<file path="config.mk">
export PLATFORM = asap7
export DESIGN_NAME = sprite_motion_ctrl
export DESIGN_NICKNAME = d
export VERILOG_FILES = /design/src/rtl/pm_motion_pkg.sv /design/src/rtl/sprite_next_pos.sv /design/src/rtl/sprite_motion_ctrl.sv
export SDC_FILE = /design/constraint.sdc
export NUM_CORES = 1
export LEC_CHECK = 0
export BUFFER_PORTS_ARGS = -buffer_cell BUFx4_ASAP7_75t_R
export CAP_MARGIN = 10
export CORE_MARGIN = 1
export CORE_UTILIZATION = 36
export CORNER = BC
export CTS_BUF_LIST = BUFx8_ASAP7_75t_R
export DETAILED_ROUTE_END_ITERATION = 16
export SKIP_LAST_GASP = 1
export SYNTH_ARGS = -nofsm -noshare
export SYNTH_HDL_FRONTEND = slang
export SYNTH_HIERARCHICAL = 1
export SYNTH_MINIMUM_KEEP_SIZE = 0
export SYNTH_SLANG_ARGS = --single-unit
export TNS_END_PERCENT = 20
</file>
<file path="constraint.sdc">
# times in ps, capacitances in fF
create_clock -name clk -period 310 [get_ports clk]
set_input_delay 15.5 -clock clk [delete_from_list [all_inputs] [get_ports clk]]
set_output_delay 15.5 -clock clk [all_outputs]
set_load 10 [all_outputs]
</file>
<file path="src/rtl/pm_motion_pkg.sv">
// Shared types for the maze sprite motion controller: direction encoding and FSM states.
package pm_motion_pkg;

    typedef enum logic [1:0] {
        DIR_R = 2'd0,
        DIR_L = 2'd1,
        DIR_U = 2'd2,
        DIR_D = 2'd3
    } dir_t;

    typedef enum logic [1:0] {
        ST_IDLE  = 2'd0,
        ST_QRY_P = 2'd1,
        ST_QRY_C = 2'd2
    } mstate_t;

endpackage

</file>
<file path="src/rtl/sprite_next_pos.sv">
// Combinational one-step move with wrap-around at the play-field bounds.
module sprite_next_pos
    import pm_motion_pkg::*;
#(
    parameter int W     = 10,
    parameter int X_MIN = 150,
    parameter int X_MAX = 800,
    parameter int Y_MIN = 34,
    parameter int Y_MAX = 514,
    parameter int STEP  = 2
) (
    input  logic [W-1:0] x_i,
    input  logic [W-1:0] y_i,
    input  dir_t         dir_i,
    output logic [W-1:0] nx_o,
    output logic [W-1:0] ny_o
);

    localparam logic [W:0]   STEP_E = (W+1)'(STEP);
    localparam logic [W:0]   XMIN_E = (W+1)'(X_MIN);
    localparam logic [W:0]   XMAX_E = (W+1)'(X_MAX);
    localparam logic [W:0]   YMIN_E = (W+1)'(Y_MIN);
    localparam logic [W:0]   YMAX_E = (W+1)'(Y_MAX);
    localparam logic [W-1:0] STEP_N = W'(STEP);
    localparam logic [W-1:0] XMIN_N = W'(X_MIN);
    localparam logic [W-1:0] XMAX_N = W'(X_MAX);
    localparam logic [W-1:0] YMIN_N = W'(Y_MIN);
    localparam logic [W-1:0] YMAX_N = W'(Y_MAX);

    // One extra bit so the increment never wraps before the bound compare.
    logic [W:0] x_ext, y_ext, x_inc, y_inc;

    assign x_ext = {1'b0, x_i};
    assign y_ext = {1'b0, y_i};
    assign x_inc = x_ext + STEP_E;
    assign y_inc = y_ext + STEP_E;

    always_comb begin
        nx_o = x_i;
        ny_o = y_i;
        case (dir_i)
            DIR_R: nx_o = (x_inc > XMAX_E) ? XMIN_N : x_inc[W-1:0];
            DIR_L: nx_o = (x_ext < XMIN_E + STEP_E) ? XMAX_N : x_i - STEP_N;
            DIR_D: ny_o = (y_inc > YMAX_E) ? YMIN_N : y_inc[W-1:0];
            DIR_U: ny_o = (y_ext < YMIN_E + STEP_E) ? YMAX_N : y_i - STEP_N;
            default: ;
        endcase
    end

endmodule

</file>
<file path="src/rtl/sprite_motion_ctrl.sv">
// Maze sprite mover: buffers direction requests, probes a wall checker per tick, and
// produces sprite position plus raster fill/ROM addressing for the renderer.
//
//  state    | meaning
//  ---------|-----------------------------------------------------------
//  ST_IDLE  | waiting for tick; no probe outstanding
//  ST_QRY_P | probing the next position in the buffered (pending) direction
//  ST_QRY_C | probing the next position in the current direction
module sprite_motion_ctrl
    import pm_motion_pkg::*;
#(
    parameter int W       = 10,
    parameter int X_MIN   = 150,
    parameter int X_MAX   = 800,
    parameter int Y_MIN   = 34,
    parameter int Y_MAX   = 514,
    parameter int START_X = 450,
    parameter int START_Y = 250,
    parameter int STEP    = 2,
    parameter int SPR_W   = 30,
    parameter int SPR_H   = 30
) (
    input  logic         clk,
    input  logic         rst,
    input  logic         tick,
    input  logic         up,
    input  logic         down,
    input  logic         left,
    input  logic         right,
    output logic         probe_req,
    output logic [W-1:0] probe_x,
    output logic [W-1:0] probe_y,
    input  logic         probe_ack,
    input  logic         probe_blocked,
    output logic [W-1:0] pos_x,
    output logic [W-1:0] pos_y,
    output logic [1:0]   dir,
    output logic         moving,
    output logic         face_left,
    input  logic [W-1:0] hCount,
    input  logic [W-1:0] vCount,
    output logic         spr_fill,
    output logic [W-1:0] spr_row,
    output logic [W-1:0] spr_col
);

    mstate_t      state_q, state_d;
    dir_t         dir_q, dir_d;
    dir_t         pend_dir_q, pend_dir_d;
    dir_t         qpend_q, qpend_d;
    logic         pend_v_q, pend_v_d;
    logic         moving_q, moving_d;
    logic         face_q, face_d;
    logic [W-1:0] pos_x_q, pos_x_d, pos_y_q, pos_y_d;

    logic         btn_any, pend_clr;
    dir_t         btn_dir, probe_dir;
    logic [W-1:0] nx, ny;

    // The pending direction is latched at launch so a button change mid-query
    // cannot move the probe address while the wall checker is answering.
    assign probe_dir = (state_q == ST_QRY_P) ? qpend_q : dir_q;

    sprite_next_pos #(
        .W(W), .X_MIN(X_MIN), .X_MAX(X_MAX), .Y_MIN(Y_MIN), .Y_MAX(Y_MAX), .STEP(STEP)
    ) u_next (
        .x_i  (pos_x_q),
        .y_i  (pos_y_q),
        .dir_i(probe_dir),
        .nx_o (nx),
        .ny_o (ny)
    );

    assign btn_any = up | down | left | right;

    always_comb begin
        btn_dir = DIR_D;
        if (right)     btn_dir = DIR_R;
        else if (left) btn_dir = DIR_L;
        else if (up)   btn_dir = DIR_U;
    end

    assign pend_v_d   = btn_any ? 1'b1 : (pend_clr ? 1'b0 : pend_v_q);
    assign pend_dir_d = btn_any ? btn_dir : pend_dir_q;

    always_comb begin
        state_d   = state_q;
        dir_d     = dir_q;
        qpend_d   = qpend_q;
        moving_d  = moving_q;
        face_d    = face_q;
        pos_x_d   = pos_x_q;
        pos_y_d   = pos_y_q;
        pend_clr  = 1'b0;
        probe_req = 1'b0;
        case (state_q)
            ST_IDLE: begin
                if (tick) begin
                    if (pend_v_q && (pend_dir_q != dir_q || !moving_q)) begin
                        state_d = ST_QRY_P;
                        qpend_d = pend_dir_q;
                    end else if (moving_q) begin
                        state_d = ST_QRY_C;
                    end
                end
            end
            ST_QRY_P: begin
                probe_req = 1'b1;
                if (probe_ack) begin
                    if (!probe_blocked) begin
                        pos_x_d  = nx;
                        pos_y_d  = ny;
                        dir_d    = qpend_q;
                        moving_d = 1'b1;
                        pend_clr = 1'b1;
                        if (qpend_q == DIR_L)      face_d = 1'b1;
                        else if (qpend_q == DIR_R) face_d = 1'b0;
                        state_d  = ST_IDLE;
                    end else begin
                        state_d = moving_q ? ST_QRY_C : ST_IDLE;
                    end
                end
            end
            ST_QRY_C: begin
                probe_req = 1'b1;
                if (probe_ack) begin
                    if (!probe_blocked) begin
                        pos_x_d = nx;
                        pos_y_d = ny;
                        if (dir_q == DIR_L)      face_d = 1'b1;
                        else if (dir_q == DIR_R) face_d = 1'b0;
                    end else begin
                        moving_d = 1'b0;
                    end
                    state_d = ST_IDLE;
                end
            end
            default: state_d = ST_IDLE;
        endcase
    end

    always_ff @(posedge clk or posedge rst) begin
        if (rst) begin
            state_q    <= ST_IDLE;
            dir_q      <= DIR_R;
            qpend_q    <= DIR_R;
            pend_dir_q <= DIR_R;
            pend_v_q   <= 1'b0;
            moving_q   <= 1'b0;
            face_q     <= 1'b0;
            pos_x_q    <= W'(START_X);
            pos_y_q    <= W'(START_Y);
        end else begin
            state_q    <= state_d;
            dir_q      <= dir_d;
            qpend_q    <= qpend_d;
            pend_dir_q <= pend_dir_d;
            pend_v_q   <= pend_v_d;
            moving_q   <= moving_d;
            face_q     <= face_d;
            pos_x_q    <= pos_x_d;
            pos_y_q    <= pos_y_d;
        end
    end

    assign probe_x   = probe_req ? nx : '0;
    assign probe_y   = probe_req ? ny : '0;
    assign pos_x     = pos_x_q;
    assign pos_y     = pos_y_q;
    assign dir       = dir_q;
    assign moving    = moving_q;
    assign face_left = face_q;

    // Extended compares keep the box test correct near the top of the coordinate range.
    localparam logic [W:0]   ONE_E   = (W+1)'(1);
    localparam logic [W:0]   SPRW_E  = (W+1)'(SPR_W);
    localparam logic [W:0]   SPRH_E  = (W+1)'(SPR_H);
    localparam logic [W-1:0] ONE_N   = W'(1);
    localparam logic [W-1:0] SPRW1_N = W'(SPR_W - 1);

    logic [W:0]   hx, vy, px, py;
    logic [W-1:0] col_c;

    assign hx = {1'b0, hCount};
    assign vy = {1'b0, vCount};
    assign px = {1'b0, pos_x_q};
    assign py = {1'b0, pos_y_q};

    assign spr_fill = (hx >= px + ONE_E) && (hx <= px + SPRW_E) &&
                      (vy >= py) && (vy < py + SPRH_E);
    assign spr_row  = vCount - pos_y_q;
    assign col_c    = hCount - pos_x_q - ONE_N;
    assign spr_col  = face_q ? col_c : SPRW1_N - col_c;

endmodule

</file>
==> impl_metrics.env, run 1 <==
export IMPL_status="finished, violations left"
export IMPL_violations="negative setup slack"
export IMPL_r2r_start="pos_x[4]"
export IMPL_firstDrtPassIters=4
export IMPL_setup_slack_ps=-42.7
export IMPL_ys_ff_latch=31
export IMPL_fin_skew_ps=1.62
export IMPL_remaining_drc_errors=0
export IMPL_crit_top_cell="MAJx2"
export IMPL_crit_buf_inv=1
export IMPL_synthToLayoutAreaGrowth_pct=22.7
export IMPL_cts_sinks=31
export IMPL_antenna_cells=0
export IMPL_port_buffers=94
export IMPL_endpoint_kind="primary output"
export IMPL_netlist_instances=620
export IMPL_clk_path_buf_depth=2
export IMPL_overflow=0
export IMPL_crit_slowest_cell="DFFASRHQNx1"
export IMPL_cts_tree="done"
export IMPL_synth_distinct_cells=44
export IMPL_die_x_um=16.1
export IMPL_cp_startpoint="pos_x[1]"
export IMPL_core_area_um2=193
export IMPL_finalWirelength_um=1690
export IMPL_worstMarginPinSlew_ps=159
export IMPL_fmax_mhz=2840
export IMPL_die_area_um2=259
export IMPL_root_buffer="BUFx8"
export IMPL_yosys_warnings=33
export IMPL_clk_latency_ps=36
export IMPL_slew_limit_headroom_pct=50.4
export IMPL_ys_seq_area_share_pct=16.4
export IMPL_wl_m3_um=911
export IMPL_tns_ps=-317
export IMPL_drive_above_1_share_pct=49.8
export IMPL_rsz0062_at_grt="true"
export IMPL_cts_buffers=5
export IMPL_ios=95
export IMPL_grt_use_total_pct=7.62
export IMPL_cp_arrival_ps=337
export IMPL_grt_pass1_vias=5812
export IMPL_drtAntennaViolNets=0
export IMPL_min_path_type="primary input to flop"
export IMPL_post_route_period_util_pct=114
export IMPL_syn_area_um2=71.6
export IMPL_floorplan_initialDensity_pct=37.1
export IMPL_grt_max_degree=42
export IMPL_cp_start_kind="flop"
export IMPL_min_period_ps=353
export IMPL_finalHoldViolCount=0
export IMPL_gp_congestion=0.546
export IMPL_path_max_fanout=4
export IMPL_syn_avg_cell_area_um2=0.116
export IMPL_drt_initial_drc_count=162
export IMPL_path_class="flop to primary output"
export IMPL_die_height_um=16.1
export IMPL_cp_cell_sequence="AO22x2, AND3x1, AOI21x1, FAx1, MAJx2, MAJx2, MAJx2, MAJx2, XNOR2x2, OR3x1, NAND2x1, XOR2x2, BUFx6f"
export IMPL_dr_wl_m4_um=99
export IMPL_slowest_delay_ps=49
export IMPL_dp_hpwl_um=1340
export IMPL_via_count=6159
export IMPL_rows=51
export IMPL_m2Wirelength_um=620
export IMPL_hold_start="right"
export IMPL_setup_viol_count_final=21
export IMPL_grt_pass1_wl_um=2680
export IMPL_cp_required_ps=295
export IMPL_maxCapViolCount=0
export IMPL_vias_per_cell=7.12
export IMPL_path_delay_family="adder cells"
export IMPL_nNetsFinal=796
export IMPL_clk_pin_slew_ps=11
export IMPL_slew_viol_final=0
export IMPL_ctsHtreeMaxLevel=2
export IMPL_wire_per_inst_um=1.96
-- repair_timing --
action                     CTS  global route
pin swaps                   12             8
setup buffers                3             3
hold endpoints to repair     2             1
hold buffers                 3             1
setup endpoints to repair   21            27
resized for setup           11             2
-- cell usage after synthesis (all sizes together) --
library cell  number  area share (%)
OA33               2            0.41
OA22               4            0.81
DFFASRHQN         31              16
AO222              2            0.49
AND3              27             3.5
OAI21              6            0.98
MAJ               18             3.3
AOI221             1            0.28
OR4                9             1.3
AO22               7             1.3
AND2              44             5.4
BUF               53             6.6
NAND2             23             2.8
OR5                4            0.67
XOR2              18             4.0
AOI21             12             2.0
AOI211             4            0.98
AND5               3            0.49
OA211              9             1.5
AO21              68             8.3
OA21              52             7.4
AO221             20             4.1
AO32              12             2.0
OR3               26             3.3
AND4              13             1.9
FA                 5             1.4
OR2               14             1.7
OA31               1            0.31
NOR2              25             3.1
TIEHI              1           0.061
AOI22              1            0.20
OAI22              1            0.20
XNOR2             39             8.7
INV               63             3.8
NOR3               2            0.45
-- flip-flops by register name, indices dropped and copies added (netlist names) --
name and cells:
face_left 1, pend_v_q 1, dir 2, moving 1, pos_y 10, pos_x 10, qpend_q 2, pend_dir_q 2
state_q 2
-- cell type report --
type,count,area (µm²)
multi-input cells,472,52.4
well taps,102,2.97
fillers,1067,105
repair buffers,158,15.4
flip-flops and latches,31,11.8
clock buffers,7,1.22
clock inverters,1,0.0437
inverters,63,2.77
tie cells,31,1.36
-- worst paths after layout --
check | to | slack (ps) | depth (start not counted)
setup / recovery | spr_col[9] | -43 | 13
hold / removal | pend_dir_q[1] | 2 | 3
setup reg to reg | pos_x[9] | 50 | 7
hold reg to reg | qpend_q[1] | 42 | 1
max in group asynchronous | state_q[1] | 219 | 3
min in group asynchronous | dir[0] | 21 | 2
-- metrics by stage --
stage	instances	cell area (µm²)	utilization, %	setup slack (ps)	hold slack, ps
finish	865	87.9	45.5	-42.7	2.14
global route	865	87.9	45.5	-53.1	1.14
CTS	861	87.6	45.3	-44.7	0.154
detailed placement	847	85.6	44.3	-19.6	28.2
global placement	847	85.6	44.3	-16.2	27.6
floorplan	650	73.0	-	-16.6	9.53
-- logic make-up (layout without fill, tap and decap cells) --
logic type,count (synthesis),after routing,share of synthesized area [%]
xor gates and xnor gates,57,57,12.8
other,1,31,0.0611
adders and majority gates,23,23,4.72
and+or+nand+nor,190,190,24.5
DFF,31,31,16.4
buffers and inverters,116,229,10.4
AOI/OAI and AO/OA,202,202,31.1
-- per-layer routing --
layer	GRT usage, %	part of all wire, %	vias up
M2	15.8	37	3377
M5	2.19	3.7	0
M7	0	0	-
M3	17.2	54	281
M6	0	0	0
M4	1.42	5.9	71
M1	-	-	2430
-- cell usage in the layout, fill, tap and decap left out, types with 23 or more instances in the layout --
master and n:
DFFASRHQNx1 31, AO21x1 68, AND2x2 44, OR3x1 23, AND3x1 26, BUFx3 59, INVx1 63, TIEHIx1 31
XNOR2x2 39, OA21x2 52, NAND2x1 23, BUFx4 89, NOR2x1 25
-- worst register-to-register path, stage by stage (launching register included) --
cell and delay (ps):
DFFASRHQNx1 51, INVx1 37, AND4x1 40, AND3x1 31, AND3x1 22, XOR2x2 25, AO221x1 23, OA21x2 18
Power of run 1 is not shown: default switching activity piles up to over one toggle a cycle in this logic, so the estimate is an artifact.
==> run 2, diff against run 1 <==
--- a/config.mk
+++ b/config.mk
@@ -8,7 +8,7 @@
 export BUFFER_PORTS_ARGS = -buffer_cell BUFx4_ASAP7_75t_R
 export CAP_MARGIN = 10
 export CORE_MARGIN = 1
-export CORE_UTILIZATION = 36
+export CORE_UTILIZATION = 25
 export CORNER = BC
 export CTS_BUF_LIST = BUFx8_ASAP7_75t_R
 export DETAILED_ROUTE_END_ITERATION = 16
==> constraint.sdc (replaced) <==
# times in ps, capacitances in fF
create_clock -name clk -period 310 [get_ports clk]
set_input_delay 0 -clock clk [delete_from_list [all_inputs] [get_ports clk]]
set_output_delay 0 -clock clk [all_outputs]
set_load 10 [all_outputs]
==> impl_metrics.env, run 2 (synthesized netlist as in run 1, its figures left out) <==
export IMPL_status="finished, violations left"
export IMPL_violations="negative setup slack"
export IMPL_fmax_mhz=3040
export IMPL_worstMarginPinSlew_ps=151
export IMPL_drtAntennaViolNets=0
export IMPL_path_delay_family="adder cells"
export IMPL_post_route_period_util_pct=106
export IMPL_grt_pass1_wl_um=2680
export IMPL_min_period_ps=329
export IMPL_wire_per_inst_um=1.92
export IMPL_grt_max_degree=42
export IMPL_crit_slowest_cell="DFFASRHQNx1"
export IMPL_fin_cells=877
export IMPL_floorplan_initialDensity_pct=25.4
export IMPL_multiInputGateArea_um2=52.4
export IMPL_grt_use_total_pct=5.60
export IMPL_cp_arrival_ps=329
export IMPL_crit_buf_inv=1
export IMPL_firstDrtPassIters=4
export IMPL_slew_limit_headroom_pct=52.9
export IMPL_remaining_drc_errors=0
export IMPL_synthToLayoutAreaGrowth_pct=21.8
export IMPL_setup_slack_ps=-18.7
export IMPL_clk_latency_ps=36
export IMPL_nNetsFinal=786
export IMPL_cts_tree="done"
export IMPL_path_max_fanout=3
export IMPL_rsz0062_at_grt="true"
export IMPL_clk_path_buf_depth=2
export IMPL_setup_viol_count_final=12
export IMPL_layout_common_cells="BUFx4, AO21x1, INVx1, OA21x2"
export IMPL_wl_m3_um=881
export IMPL_endpoint_kind="primary output"
export IMPL_cp_start_kind="flop"
export IMPL_drt_initial_drc_count=148
export IMPL_ctsHtreeMaxLevel=2
export IMPL_dr_wl_m4_um=82
export IMPL_maxCapViolCount=0
export IMPL_clk_pin_slew_ps=11
export IMPL_m2Wirelength_um=647
export IMPL_cp_required_ps=310
export IMPL_r2r_cells=8
export IMPL_finalWirelength_um=1680
export IMPL_antenna_cells=0
export IMPL_gp_congestion=0.560
export IMPL_final_common_cell="BUFx4"
export IMPL_drive_above_1_share_pct=49.0
export IMPL_cts_sinks=31
export IMPL_via_count=5956
export IMPL_rows=62
export IMPL_grt_pass1_vias=5506
export IMPL_overflow=0
export IMPL_cp_num_cells=13
export IMPL_root_buffer="BUFx8"
export IMPL_finalHoldViolCount=0
export IMPL_nFillCells=1426
export IMPL_die_area_um2=358
export IMPL_vias_per_cell=6.79
export IMPL_path_class="flop to primary output"
export IMPL_final_seq_area_um2=11.8
export IMPL_min_path_type="primary input to async pin"
export IMPL_fin_skew_ps=1.55
export IMPL_dp_hpwl_um=1350
export IMPL_cts_buffers=5
export IMPL_cp_cell_sequence="AO22x2, AND3x1, AOI21x1, FAx1, MAJx2, MAJx2, MAJx2, MAJx2, XNOR2x2, OR3x1, NAND2x1, XOR2x2, BUFx6f"
export IMPL_place_inst=856
export IMPL_core_area_um2=282
export IMPL_port_buffers=94
export IMPL_die_x_um=18.9
export IMPL_slew_viol_final=0
export IMPL_slowest_delay_ps=45
export IMPL_ios=95
export IMPL_die_height_um=18.9
export IMPL_crit_top_cell="MAJx2"
run 2: final cells by class:
cell class,count,share of cell area [%]
inverters,63,3.17
well taps,124,4.14
flip-flops and latches,31,13.5
repair buffers,148,16.4
multi-input cells,472,60.1
clock buffers,5,1.00
clock inverters,3,0.167
tie cells,31,1.55
run 2: final timing paths:
path | start | end | slack [ps]
worst max-delay path | pos_x[1] | spr_col[9] | -19
worst min-delay path | rst | pend_dir_q[1] | 1
worst min register to register | qpend_q[1] | qpend_q[1] | 44
max in group asynchronous | rst | pos_x[0] | 241
min in group clk | tick | state_q[0] | 3
worst max register to register | pos_y[4] | pos_y[6] | 43
run 2: through the flow:
step           setup TNS, ps  area (µm²)  setup slack, ps  util (%)  hold slack, ps
3_3_place_gp               0        85.1             7.69      30.2            12.5
4_1_cts                 -125        87.1            -20.0      30.9            1.58
5_1_grt                 -299        87.3            -30.0      30.9            2.33
3_5_place_dp               0        85.1             7.10      30.2            12.8
6_report               -88.6        87.3            -18.7      30.9            1.18
2_1_floorplan          -1.13        73.0            -1.13         -           -5.97
run 2: repair_timing:
action	in CTS	in global routing
endpoints found under the hold margin	4	0
setup buffers	2	1
endpoints found under the setup margin	13	24
pin swaps	9	2
hold buffers	10	0
gates resized for setup	5	5
run 2: per-layer routing:
| layer | vias up | share of wire [%] | GRT usage, % |
|---|---|---|---|
| M7 | - | 0 | 0 |
| M6 | 0 | 0 | 0 |
| M5 | 0 | 4.2 | 1.91 |
| M4 | 73 | 4.9 | 1.09 |
| M3 | 224 | 52 | 12.1 |
| M2 | 3249 | 38 | 12.0 |
| M1 | 2410 | - | - |
Power of run 2 is left out for the same reason.
==> run 3, diff against run 2 <==
--- a/config.mk
+++ b/config.mk
@@ -6,7 +6,7 @@
 export NUM_CORES = 1
 export LEC_CHECK = 0
 export BUFFER_PORTS_ARGS = -buffer_cell BUFx4_ASAP7_75t_R
-export CAP_MARGIN = 10
+export CAP_MARGIN = 20
 export CORE_MARGIN = 1
 export CORE_UTILIZATION = 25
 export CORNER = BC
==> constraint.sdc (replaced) <==
# times in ps, capacitances in fF
create_clock -name clk -period 420 [get_ports clk]
set_input_delay 0 -clock clk [delete_from_list [all_inputs] [get_ports clk]]
set_output_delay 0 -clock clk [all_outputs]
set_load 10 [all_outputs]
==> impl_metrics.env, run 3 (synthesized netlist as in run 1, its figures left out) <==
export IMPL_path_delay_family="simple AND/OR/NAND/NOR gates"
export IMPL_cts_tree="done"
export IMPL_die_area_um2=358
export IMPL_cp_num_cells=12
export IMPL_cp_cell_sequence="OR2x2, AND3x1, AOI21x1, FAx1, XNOR2x2, XNOR2x2, AND4x1, OR3x1, OR3x1, NAND2x1, XOR2x2, BUFx4"
export IMPL_vias_per_cell=7.03
export IMPL_drtAntennaViolNets=0
export IMPL_cp_arrival_ps=382
export IMPL_postCtsSetupRepairBufs=0
export IMPL_min_path_type="primary input to flop"
export IMPL_grt_pass1_vias=5471
export IMPL_nNetsFinal=747
export IMPL_slowest_delay_ps=70
export IMPL_clk_path_buf_depth=2
export IMPL_root_buffer="BUFx8"
export IMPL_cp_start_kind="flop"
export IMPL_setup_viol_count_final=0
export IMPL_wire_per_inst_um=1.97
export IMPL_grt_max_degree=43
export IMPL_crit_slowest_cell="DFFASRHQNx1"
export IMPL_fmax_mhz=2620
export IMPL_ios=95
export IMPL_cp_startpoint="pos_x[1]"
export IMPL_nFillCells=1410
export IMPL_remaining_drc_errors=0
export IMPL_clk_pin_slew_ps=12
export IMPL_worstHoldPathCells=3
export IMPL_post_route_period_util_pct=91.0
export IMPL_dr_wl_m4_um=77
export IMPL_gp_congestion=0.543
export IMPL_setup_slack_ps=37.9
export IMPL_dp_slack_ps=76.2
export IMPL_finalHoldViolCount=0
export IMPL_rsz0062_at_grt="false"
export IMPL_fin_cells=838
export IMPL_dp_hpwl_um=1300
export IMPL_core_area_um2=282
export IMPL_crit_buf_inv=1
export IMPL_wl_m3_um=864
export IMPL_synthToLayoutAreaGrowth_pct=17.0
export IMPL_die_height_um=18.9
export IMPL_grt_pass1_wl_um=2660
export IMPL_grt_use_total_pct=5.48
export IMPL_endpoint_kind="primary output"
export IMPL_fin_skew_ps=2.12
export IMPL_drive_above_1_share_pct=46.1
export IMPL_overflow=0
export IMPL_cp_required_ps=420
export IMPL_layout_common_cells="BUFx4, AO21x1, INVx1, OA21x2, AND2x2"
export IMPL_drt_initial_drc_count=233
export IMPL_tns_ps=0
export IMPL_m2Wirelength_um=635
export IMPL_worstMarginPinSlew_ps=130
export IMPL_path_max_fanout=11
export IMPL_antenna_cells=0
export IMPL_clk_latency_ps=36
export IMPL_slew_viol_final=0
export IMPL_r2r_start="state_q[0]"
export IMPL_finalHoldWorstSlack_ps=1.91
export IMPL_cts_buffers=5
export IMPL_cts_sinks=31
export IMPL_slew_limit_headroom_pct=59.3
export IMPL_die_x_um=18.9
export IMPL_finalWirelength_um=1660
export IMPL_ctsHtreeMaxLevel=2
export IMPL_path_class="flop to primary output"
export IMPL_hold_start="tick"
export IMPL_rows=62
export IMPL_status="finished clean"
export IMPL_r2r_cells=10
export IMPL_maxCapViolCount=0
export IMPL_place_inst=819
export IMPL_firstDrtPassIters=4
export IMPL_floorplan_initialDensity_pct=25.4
export IMPL_final_common_cell="BUFx4"
export IMPL_min_period_ps=382
export IMPL_via_count=5895
export IMPL_port_buffers=94
[run 3: cell type report]
| class | count | area, µm² | area share, % |
|---|---|---|---|
| multi-input cells | 472 | 52.4 | 62.5 |
| flip-flops and latches | 31 | 11.8 | 14.0 |
| repair buffers | 109 | 10.7 | 12.8 |
| well taps | 124 | 3.62 | 4.32 |
| inverters | 63 | 2.76 | 3.29 |
| tie cells | 31 | 1.36 | 1.62 |
| clock buffers | 6 | 1.05 | 1.25 |
| clock inverters | 2 | 0.131 | 0.157 |
[run 3: final timing paths]
kind                                   end  slack, ps
worst max-delay path            spr_col[9]         38
worst min-delay path            state_q[0]          2
worst max register to register    pos_y[8]        114
worst min register to register  qpend_q[1]         43
max in group asynchronous         pos_x[7]        368
min in group asynchronous         pos_y[2]          8
[run 3: metal layers]
| metal | vias up | share of wire, % | global-route usage [%] |
|---|---|---|---|
| M1 | 2333 | - | - |
| M2 | 3244 | 38 | 11.6 |
| M3 | 237 | 52 | 11.9 |
| M4 | 81 | 4.7 | 0.956 |
| M5 | 0 | 4.6 | 1.96 |
| M6 | 0 | 0 | 0 |
| M7 | - | 0 | 0 |
[run 3: metrics by stage]
step	instance area (µm²)	utilization, %
floorplan	72.9	-
global placement	81.8	29.0
detailed placement	81.8	29.0
CTS	83.8	29.7
global route	83.8	29.7
finish	83.8	29.7
[run 3: timing repair]
| action | CTS | global route |
|---|---|---|
| hold buffers | 11 | 0 |
| endpoints found under the hold margin | 22 | 0 |
| resized for setup | 0 | 0 |
| setup endpoints to repair | 0 | 0 |
[run 3: worst min-delay path, stage by stage]
cell and delay, ps:
BUFx4 16, AND3x1 16, OA21x2 18
Power of run 3 is left out for the same reason.
